===== config.mk =====
export PLATFORM = ihp-sg13g2
export DESIGN_NAME = in_channel_ctrl
export DESIGN_NICKNAME = d
export VERILOG_FILES = /design/src/rtl/in_channel_pkg.sv /design/src/rtl/in_channel_fifo.sv /design/src/rtl/in_channel_ctrl.sv
export SDC_FILE = /design/constraint.sdc
export NUM_CORES = 1
export LEC_CHECK = 0
export ABC_AREA = 1
export BUFFER_PORTS_ARGS = -buffer_cell sg13g2_buf_2
export CAP_MARGIN = 20
export CORE_MARGIN = 20
export CORE_UTILIZATION = 51
export DETAILED_ROUTE_END_ITERATION = 7
export PLACE_DENSITY = 0.73
export SLEW_MARGIN = 20
export SYNTH_ARGS = -nofsm -noshare
export SYNTH_HDL_FRONTEND = slang
export SYNTH_SLANG_ARGS = --single-unit

===== constraint.sdc =====
create_clock -name clock -period 1.1 [get_ports clock]
set_clock_uncertainty 0.15 [all_clocks]
set_input_delay 0.22 -clock clock [delete_from_list [all_inputs] [get_ports clock]]
set_output_delay 0.22 -clock clock [all_outputs]
set_load 0.01 [all_outputs]

===== src/rtl/in_channel_pkg.sv =====
// in_channel_pkg: shared word width, default depth and word type for the input channel
package in_channel_pkg;
  localparam int MEM_WIDTH = 12;
  localparam int N_IN = 16;
  typedef logic [MEM_WIDTH-1:0] word_t;
endpackage


===== src/rtl/in_channel_fifo.sv =====
// in_channel_fifo: circular word buffer with wrapping pointers and occupancy count
module in_channel_fifo import in_channel_pkg::*; #(
  parameter int W = MEM_WIDTH,
  parameter int N = N_IN
) (
  input  logic                 clock,
  input  logic                 reset,
  input  logic                 push,
  input  logic                 pop,
  input  logic [W-1:0]         wdata,
  output logic [W-1:0]         rdata,
  output logic [$clog2(N):0]   count
);
  localparam int AW = $clog2(N);
  logic [W-1:0] mem [N];
  logic [AW-1:0] wptr, rptr;
  assign rdata = mem[rptr];
  always_ff @(posedge clock)
    if (push) mem[wptr] <= wdata;
  always_ff @(posedge clock) begin
    if (reset) begin
      wptr <= '0;
      rptr <= '0;
      count <= '0;
    end else begin
      if (push) wptr <= wptr + 1'b1;
      if (pop) rptr <= rptr + 1'b1;
      count <= count + (AW+1)'(push) - (AW+1)'(pop);
    end
  end
endmodule


===== src/rtl/in_channel_ctrl.sv =====
// in_channel_ctrl: input channel handshake, read response and size; IN_CHANNEL_UNDERFLOW_EN enables the sticky underflow flag
module in_channel_ctrl import in_channel_pkg::*; #(
  parameter int MemoryElementWidth = MEM_WIDTH,
  parameter int NIn = N_IN
) (
  input  logic                          clock,
  input  logic                          reset,
  input  logic                          src_valid,
  input  logic [MemoryElementWidth-1:0] src_data,
  output logic                          src_ready,
  input  logic                          rd_req,
  output logic [MemoryElementWidth-1:0] rd_data,
  output logic                          rd_valid,
  output logic [MemoryElementWidth-1:0] size,
  output logic                          underflow
);
  localparam int AW = $clog2(NIn);
  logic [AW:0] count;
  logic [MemoryElementWidth-1:0] head;
  logic push, pop;
  assign src_ready = count < (AW+1)'(NIn);
  assign push = src_valid && src_ready;
  assign pop = rd_req && count != '0;
  assign size = MemoryElementWidth'(count);
  in_channel_fifo #(.W(MemoryElementWidth), .N(NIn)) u_fifo (
    .clock(clock),
    .reset(reset),
    .push(push),
    .pop(pop),
    .wdata(src_data),
    .rdata(head),
    .count(count)
  );
  always_ff @(posedge clock) begin
    if (reset) begin
      rd_data <= '0;
      rd_valid <= 1'b0;
    end else begin
      rd_valid <= pop;
      if (pop) rd_data <= head;
    end
  end
`ifdef IN_CHANNEL_UNDERFLOW_EN
  always_ff @(posedge clock)
    if (reset) underflow <= 1'b0;
    else if (rd_req && count == '0) underflow <= 1'b1;
`else
  assign underflow = 1'b0;
`endif
endmodule


==> results of run 1 <==
cells by family (layout without fill, tap and decap cells):
logic type	after synthesis	in the layout
AO/OA/AOI/OAI	302	302
XOR/XNOR	3	3
buffers and inverters	127	366
flip-flops	218	218
other	2	226
AND/OR/NAND/NOR	480	480
path summary, 6_finish.rpt:
kind,depth (start not counted),start,end,slack (ns)
min,3,src_data[8],u_fifo.mem[5][8]$_DFFE_PP_,0.05
max reg2reg,11,u_fifo.rptr[1]$_SDFFE_PP0P_,rd_data[5]$_SDFFE_PP0P_,-0.30
max,11,u_fifo.rptr[1]$_SDFFE_PP0P_,rd_data[5]$_SDFFE_PP0P_,-0.30
min reg2reg,2,u_fifo.mem[9][7]$_DFFE_PP_,u_fifo.mem[9][7]$_DFFE_PP_,0.14
critical path: stages (launching register included):
cell,delay (ns)
dfrbpq_2,0.23
inv_8,0.04
nor2_2,0.12
buf_8,0.12
buf_8,0.08
buf_8,0.06
a221oi_1,0.07
o21ai_1,0.08
nand3_1,0.14
nand2_2,0.09
nor2_2,0.04
nor2_1,0.05
sequential cells by signal, summed over array words and instances (netlist names):
name          count
u_fifo.mem      192
rd_data          12
u_fifo.count      5
u_fifo.rptr       4
u_fifo.wptr       4
rd_valid          1
per-layer routing:
metal	global-route usage	vias up	part of all wire	wire, um
Metal5	0	-	0.0044	205
Metal2	0.281	4412	0.52	24100
Metal3	0.161	453	0.40	18700
Metal1	-	4690	-	-
Metal4	0.00194	15	0.068	3150
what timing repair did:
item	CTS	global route
resized for setup	199	110
pin swaps	41	37
hold buffers	2	0
setup endpoints to repair	215	222
hold endpoints to repair	3	0
setup buffers	31	20
gates cloned	0	0
power breakdown:
group / switching (uW) / internal (uW)
combinational: 2140 / 1950
sequential: 494 / 12100
clock: 2310 / 4140
synthesized netlist by cell type (all sizes together):
cell type  count
a21o           1
a21oi         58
a221oi        11
a22oi         14
and2           3
and3           1
buf          100
dfrbpq       218
inv           27
nand2        236
nand2b        71
nand3         89
nand4          2
nor2          61
nor2b          4
nor3          13
o21ai        218
tiehi          1
tielo          1
xnor2          2
xor2           1
through the flow:
stage | hold slack (ns) | utilization | power, uW
finish | 0.0510 | 0.760 | 23200
global route | 0.0506 | 0.760 | 23800
CTS | 0.0168 | 0.733 | 22700
detailed placement | 0.128 | 0.640 | 15900
global placement | 0.124 | 0.640 | 15800
floorplan | 0.115 | - | 14500
cell type report:
type / instances / area [um2]
inverters: 27 / 196
multi-input cells: 785 / 7260
flip-flops and latches: 218 / 10700
repair buffers: 305 / 5670
fillers: 1308 / 8490
clock buffers: 34 / 1430
tie cells: 226 / 1640
==> metrics, run 1 <==
Critical Path Start Type flip-flop; worst setup path class flip-flop to flip-flop; DP HPWL 31,000 um; Via-to-Cell Ratio 6.00; max frequency 0.714 GHz; vias in the first global route 9,414; Core Rows 49; Pwr Density 862 mW/mm2; placed cell area ~0.023 mm2; first-pass GRT wire length between 60,000 and 70,000 um; Place WS -0.385 ns; VDD IR max 0.0222 V; Synth Instances 1,132; nets@finish 1,612; synthesized cell area 0.0187 mm2; minimum clock period between 1 and 1.5 ns; most frequent cells in the layout 218 x o21ai_1, 218 x tiehi, 211 x dfrbpq_1; final hold vios 0; Slew headroom 0.882; Tap Count 0; routed vias around 9.6k; DRC viols 0; DRT antenna net count 0; final design area excluding fillers 0.0269 mm2; setup TNS -35.38 ns; Clock Pin Slew Worst Setup and Hold Paths 0.03 ns; post-synth top area share 0.570; crit-path max FO 4; FF+latch count, synth 218; RSZ-0062 raised after global routing true; Cell variety after synth 31; Num CTS Buffers 33; Core ar. ~0.035 mm2; Worst Setup Slack, final -0.300 ns; Total GRT Usage 0.108; CP arrival 1.44 ns; clk root buf buf_8; CP required between 1 and 1.5 ns; TritonCTS clock tree done; final cell count without fillers 1,595; post-synthesis mux area share 0; die area 0.0536 mm2; clock sink count 218; largest net degree at the start of global routing 9; number of H-tree levels 2; DRT iter0 DRCs between 700 and 800; Critical Path Sink Type flip-flop; routability cong. 0.529; Synth-to-Final Area Change 43.6%; syn avg cell area 16.5 um2; Port Buffers 34; max-fanout violation count 0; GR Overflow Total 0; area share of and/or/nand/nor cells after synthesis 0.209; XOR/XNOR Fraction of Synth Area 0.00233; largest cells by area after synthesis dfrbpq_1 57%, o21ai_1 11%, nand2_1 8.5%; I/O Pins 43; Max Root-Sink Buffers 3; cell taking the most area after synthesis dfrbpq_1; register area share after synthesis 0.570; Chip Height 232 um; DRT Pass-1 Iters 5; Worst-Margin Slew ~0.3 ns; max-cap violation count 0; initial antenna violation count 0; crit share post-route 1.27; Compound-Gate Fraction of Synth Area 0.151; final wirelength 46,200 um; Die X 232 um; leakage power around 0.80 uW; worst min path class primary input to flip-flop; fraction of final layout cells sized beyond drive strength 1 0.260; fin. max-slew vios 0; Skew-Pair Late Insertion Delay 0.31 ns; wire length per cell 28.9 um; Final Setup Violations between 200 and 250; status finished with violations; failing checks setup timing; n_diodes 0; placed cells 1,516; starting density of the core 0.529; largest family of logic cells by synthesized area simple AND/OR/NAND/NOR gates; Synth Warn # 1
No activity file was read; power rests on OpenSTA's default activity.
==> inputs of run 2 (changes only) <==
--- a/config.mk
+++ b/config.mk
@@ -11,7 +11,7 @@
 export CORE_MARGIN = 20
 export CORE_UTILIZATION = 51
 export DETAILED_ROUTE_END_ITERATION = 7
-export PLACE_DENSITY = 0.73
+export PLACE_DENSITY = 0.76
 export SLEW_MARGIN = 20
 export SYNTH_ARGS = -nofsm -noshare
 export SYNTH_HDL_FRONTEND = slang
==> run 2 against run 1 <==
Global-route usage down 0.51 points. First-iteration DRC count up 1.2%. Wire length up 2.3%. Non-clock buffer count is 2 lower. The run still ends with setup timing unresolved. Combinational power about the same. Critical endpoint is now rd_data[9]$_SDFFE_PP0P_. Sequential share of layout area grew 0.71 points.
==> metrics, run 2 (synthesized netlist as in run 1, its figures left out) <==
Tap Count 0 (unchanged); power consumption 23,200 uW (+0.27%); max-cap violation count 0 (unchanged); placed cell area 0.0223 mm2 (-1.4%); DRT antenna net count 0 (unchanged); DRT iter0 DRCs 785 (+1.2%); critical path's slowest cell dfrbpq_2; routed vias 9,752 (+1.9%); Core ar. 0.0354 mm2 (unchanged); CP required 1.14 ns (about the same); Num CTS Buffers 33 (unchanged); VDD IR max 0.0218 V (-1.5%); Reg with most FFs u_fifo.mem; nets@finish 1,610 (-0.12%); starting density of the core 0.529 (unchanged); minimum clock period 1.38 ns (-0.0184 ns); die area 0.0536 mm2 (unchanged); Pwr Density 879 mW/mm2 (+2.1%); CP Buf/Inv Count 4 (unchanged); delay-heaviest family, CP simple AND/OR/NAND/NOR gates; first-pass GRT wire length 64,600 um (-4.3%); setup TNS -32.32 ns (+3.07 ns); TritonCTS clock tree done; Final Setup Violations 211 (-2.8%); Final Util 0.747 (-0.0133); Chip Height 232 um (unchanged); crit share post-route 1.26 (-0.0167); DRC viols 0 (unchanged); Max Root-Sink Buffers 3 (unchanged); max reg flops 192 (unchanged); Clock Pin Slew Worst Setup and Hold Paths 0.03 ns (about the same); DRT Pass-1 Iters 5 (unchanged); leakage power 0.816 uW (+1.5%); final design area excluding fillers 0.0264 mm2 (-1.7%); worst setup path class flip-flop to flip-flop; vias in the first global route 9,018 (-4.2%); clock sink count 218 (unchanged); n_diodes 0 (unchanged); Largest regs u_fifo.mem (192), rd_data (12), u_fifo.count (5); Worst-Margin Slew 0.296 ns (+0.000509 ns); fraction of final layout cells sized beyond drive strength 1 0.242 (-0.0179); crit path cell chain inv_2 > buf_8 > buf_8 > buf_1 > nand2b_1 > nand3_1 > nand4_1 > o21ai_1 > o21ai_1 > nor2_2 > nor2_1; status finished with violations; Critical Path Start Type flip-flop; failing checks setup timing; Slew headroom 0.882 (about the same); final hold vios 0 (unchanged); initial antenna violation count 0 (unchanged); RSZ-0062 raised after global routing true; Skew-Pair Late Insertion Delay 0.31 ns (about the same); max frequency 0.724 GHz (+1.3%); final wirelength 47,200 um (+2.3%); clk root buf buf_8; CP peak stage delay 0.21 ns (-0.02 ns); crit-path max FO 7 (+3); Die X 232 um (unchanged); DP HPWL 30,100 um (-2.7%); Via-to-Cell Ratio 6.12 (+2.0%); Core Rows 49 (unchanged); Critical Path Sink Type flip-flop; Synth-to-Final Area Change 41.1%; number of H-tree levels 2 (unchanged); Total GRT Usage 0.103 (-0.00507); CP arrival 1.42 ns (-0.02 ns); largest net degree at the start of global routing 9 (unchanged); Port Buffers 34 (unchanged); most frequent cells in the layout 218 x o21ai_1, 218 x tiehi, 211 x dfrbpq_1; Place WS -0.433 ns (-0.0484 ns); Worst Setup Slack, final -0.281 ns (+0.0184 ns); worst min path class primary input to flip-flop; fin. max-slew vios 0 (unchanged); routability cong. 0.529 (about the same); wire length per cell 29.6 um (+2.5%); GR Overflow Total 0 (unchanged); max-fanout violation count 0 (unchanged); I/O Pins 43 (unchanged)
run 2: area by class of cell:
cell class	count	area, um2
Clock buffer	34	1430
Fill cell	1361	8960
Inverter	27	189
Multi-Input combinational cell	785	7220
Sequential cell	218	10700
Tie cell	226	1640
Timing Repair Buffer	303	5240
run 2: per-stage QoR:
| step | cells | hold slack [ns] |
|---|---|---|
| 3_5_place_dp | 1507 | 0.129 |
| 2_1_floorplan | 1356 | 0.115 |
| 5_1_grt | 1593 | 0.0703 |
| 6_report | 1593 | 0.0641 |
| 4_1_cts | 1575 | 0.0407 |
| 3_3_place_gp | 1507 | 0.125 |
run 2: worst paths after layout:
path              cells after the start                        start                    endpoint  slack (ns)
hold / removal                        3                  src_data[1]  u_fifo.mem[5][1]$_DFFE_PP_        0.06
setup reg to reg                     11  u_fifo.rptr[0]$_SDFFE_PP0P_     rd_data[9]$_SDFFE_PP0P_       -0.28
setup / recovery                     11  u_fifo.rptr[0]$_SDFFE_PP0P_     rd_data[9]$_SDFFE_PP0P_       -0.28
hold reg to reg                       2   u_fifo.mem[8][7]$_DFFE_PP_  u_fifo.mem[8][7]$_DFFE_PP_        0.14
run 2: worst min-delay path, stage by stage:
cell and delay, ns:
buf_2 0.07, inv_1 0.11, o21ai_1 0.09
run 2: routing by layer:
metal	vias to the layer above	routed length [um]	share of wire	track usage
Metal5	-	36	0.00076	0
Metal4	5	3530	0.075	0.00113
Metal3	490	19300	0.41	0.156
Metal2	4568	24400	0.52	0.265
Metal1	4689	-	-	-
run 2: where the power goes:
group          switching [uW]  internal, uW
combinational            2180          1950
clock                    2340          4140
sequential                501         12100
run 2: timing repair:
item                       in CTS  in global routing
gates cloned                    0                  0
gates resized for setup       164                118
setup buffers                  33                 26
hold endpoints to repair        5                  0
setup endpoints to repair     215                220
hold buffers                    4                  0
pin swaps                      31                 48
==> inputs of run 3 (changes only) <==
==> constraint.sdc (replaced) <==
create_clock -name clock -period 1.1 [get_ports clock]
set_clock_uncertainty 0.15 [all_clocks]
set_input_delay 0.055 -clock clock [delete_from_list [all_inputs] [get_ports clock]]
set_output_delay 0.055 -clock clock [all_outputs]
set_load 0.01 [all_outputs]
==> run 3 against run 2 <==
The flow finishes with violations (hold timing, setup timing). Critical path depth shrank 1. Sequential power is essentially flat. Core utilization shrank 0.056 points. Design area is essentially flat. Sequential cell count is the same. Sequential share of layout area about the same. Worst setup slack worse by 0.11 ns. Non-clock buffer count is the same. Largest cell class unchanged. Clock power decreased by 0.8%. Register-to-register slack got worse by 0.11 ns.
==> metrics, run 3 (synthesized netlist as in run 1, its figures left out) <==
DRT Pass-1 Iters 5 (unchanged); final cell count without fillers 1,593 (unchanged); CP required 1.13 ns (about the same); max-fanout violation count 0 (unchanged); Reg with most FFs u_fifo.mem; Synth-to-Final Area Change 41.0% (about the same); largest net degree at the start of global routing 9 (unchanged); worst min path class primary input to flip-flop; final design area excluding fillers 0.0264 mm2 (about the same); Die X 232 um (unchanged); Clock Pin Slew Worst Setup and Hold Paths 0.03 ns (about the same); WHS Endpoint u_fifo.wptr[0]$_SDFFE_PP0P_; sw power 4960 uW (-1.2%); Final Setup Violations 212 (+0.47%); minimum clock period 1.49 ns (+0.109 ns); DRT antenna net count 0 (unchanged); failing checks hold timing, setup timing; die area 0.0536 mm2 (unchanged); number of H-tree levels 2 (unchanged); CP arrival 1.52 ns (+0.10 ns); sequential power share 0.546 (+0.003); Largest regs u_fifo.mem (192), rd_data (12), u_fifo.count (5); Worst R2R Setup Slack -0.39 ns (-0.11 ns); DP HPWL 30,300 um (+0.70%); RR Startpoint u_fifo.rptr[1]$_SDFFE_PP0P_; vias in the first global route 9,106 (+0.98%); combinational share of power 0.175 (-0.003); hold buffers post-CTS 13 (+9); most frequent cells in the layout 218 x o21ai_1, 218 x tiehi, 211 x dfrbpq_1; Via-to-Cell Ratio 6.18 (+0.87%); Core ar. 0.0354 mm2 (unchanged); Total GRT Usage 0.102 (-0.000249); Skew-Pair Late Insertion Delay 0.30 ns (about the same); Chip Height 232 um (unchanged); Worst Setup Slack, final -0.390 ns (-0.109 ns); RSZ-0062 raised after global routing true; Port Buffers 34 (unchanged); Core Rows 49 (unchanged); crit share post-route 1.35 (+0.0989); status finished with violations; max reg flops 192 (unchanged); clock sink count 218 (unchanged); clk root buf buf_8; wire length per cell 29.3 um (-1.1%); placed cell area 0.0223 mm2 (about the same); I/O Pins 43 (unchanged); GR Overflow Total 0 (unchanged); filler instances 1,372 (+0.81%); Tap Count 0 (unchanged); fin. max-slew vios 0 (unchanged); Worst-Margin Slew 0.285 ns (-0.0104 ns); Critical Path Sink Type flip-flop; Clk pwr share 0.279 (about the same); CP peak stage delay 0.22 ns (about the same); R2R depth 10 (-1); DRC viols 0 (unchanged); delay-heaviest family, CP simple AND/OR/NAND/NOR gates; Pwr Density 875 mW/mm2 (-0.50%); nets@finish 1,610 (unchanged); Num CTS Buffers 33 (unchanged); initial antenna violation count 0 (unchanged); routed vias 9,837 (+0.87%); CP Buf/Inv Count 3 (-1); max frequency 0.671 GHz (-7.3%); VDD IR max 0.0206 V (-5.7%); max-cap violation count 0 (unchanged); Max Root-Sink Buffers 3 (unchanged); Slew headroom 0.886 (+0.00413); routability cong. 0.533 (+0.76%); n_diodes 0 (unchanged); final wirelength 46,700 um (-1.1%); final hold vios 1 (+1); crit-path max FO 8 (+1); first-pass GRT wire length 64,700 um (+0.17%); Final Util 0.746 (about the same); leakage power 0.814 uW (-0.23%); worst hold slack -0.0440 ns (-0.108 ns); Critical Path Start Type flip-flop; Hold Path Stages 6 (+3); Int Pwr 18,100 uW (-0.41%); crit path cell chain inv_8 > nor2_2 > buf_2 > buf_1 > a21oi_1 > nand3_1 > nand3_1 > nand2_1 > a21oi_2 > nor2_1; crit-path most repeated cell nand3_1; placed cells 1,505 (-0.13%); DRT iter0 DRCs 766 (-2.4%); critical path's slowest cell dfrbpq_2; worst hold path startpoint src_valid; starting density of the core 0.529 (unchanged); TritonCTS clock tree done; worst setup path class flip-flop to flip-flop; fraction of final layout cells sized beyond drive strength 1 0.235 (-0.00753); reg2reg end rd_data[8]$_SDFFE_PP0P_; sw frac 0.215 (-0.00132)
==> run 3: power groups by stage <==
stage	clock network (uW)	logic (uW)	registers (uW)
3_5_place_dp	0	3240	12600
4_1_cts	6410	3540	12600
2_1_floorplan	0	2040	12500
3_3_place_gp	0	3160	12600
6_report	6430	4040	12600
5_1_grt	6690	4360	12700
==> run 3: worst max path at each step <==
stage	from	endpoint	slack, ns	depth (start not counted)
CTS	u_fifo.rptr[1]$_SDFFE_PP0P_	rd_data[9]$_SDFFE_PP0P_	-0.26	11
global route	u_fifo.rptr[1]$_SDFFE_PP0P_	rd_data[8]$_SDFFE_PP0P_	-0.44	10
detailed placement	u_fifo.rptr[1]$_SDFFE_PP0P_	rd_data[10]$_SDFFE_PP0P_	-0.40	10
floorplan	u_fifo.count[4]$_SDFF_PP0_	u_fifo.mem[3][0]$_DFFE_PP_	-0.08	8
finish	u_fifo.rptr[1]$_SDFFE_PP0P_	rd_data[8]$_SDFFE_PP0P_	-0.39	10
global placement	u_fifo.rptr[1]$_SDFFE_PP0P_	rd_data[10]$_SDFFE_PP0P_	-0.37	10
==> run 3: through the flow <==
step	hold WS (ns)	TNS, ns	total power, uW	setup slack, ns
2_1_floorplan	-0.0363	-3.08	14500	-0.0754
3_3_place_gp	0.0727	-17.14	15800	-0.371
3_5_place_dp	0.0743	-22.01	15900	-0.398
4_1_cts	-0.0481	-18.11	22500	-0.263
5_1_grt	-0.0359	-42.47	23700	-0.443
6_report	-0.0440	-25.41	23100	-0.390
==> run 3: cell type report <==
| type | instances | area, um2 | share of cell area |
|---|---|---|---|
| tie | 226 | 1640 | 0.0621 |
| clock buffer | 34 | 1430 | 0.0543 |
| multi-input combinational | 785 | 7210 | 0.273 |
| inverter | 27 | 191 | 0.00722 |
| sequential | 218 | 10700 | 0.405 |
| timing repair buffer | 303 | 5230 | 0.198 |
==> run 3: timing repair <==
item                       4_1_cts  5_1_grt
hold endpoints to repair        67        1
setup buffers                   28       17
gates resized for setup        120      137
setup endpoints to repair      206      216
pin swaps                       24       57
==> run 3: layer usage <==
metal | global-route usage | wire (um)
Metal3 | 0.156 | 18900
Metal4 | 0.00186 | 3770
Metal5 | 0 | 108
Metal2 | 0.263 | 23900
==> run 3: worst register-to-register path, stage delays in order (launching register included) <==
cell and delay [ns]:
dfrbpq_2 0.22, inv_8 0.04, nor2_2 0.10, buf_2 0.18, buf_1 0.14, a21oi_1 0.12
nand3_1 0.08, nand3_1 0.15, nand2_1 0.09, a21oi_2 0.04, nor2_1 0.07
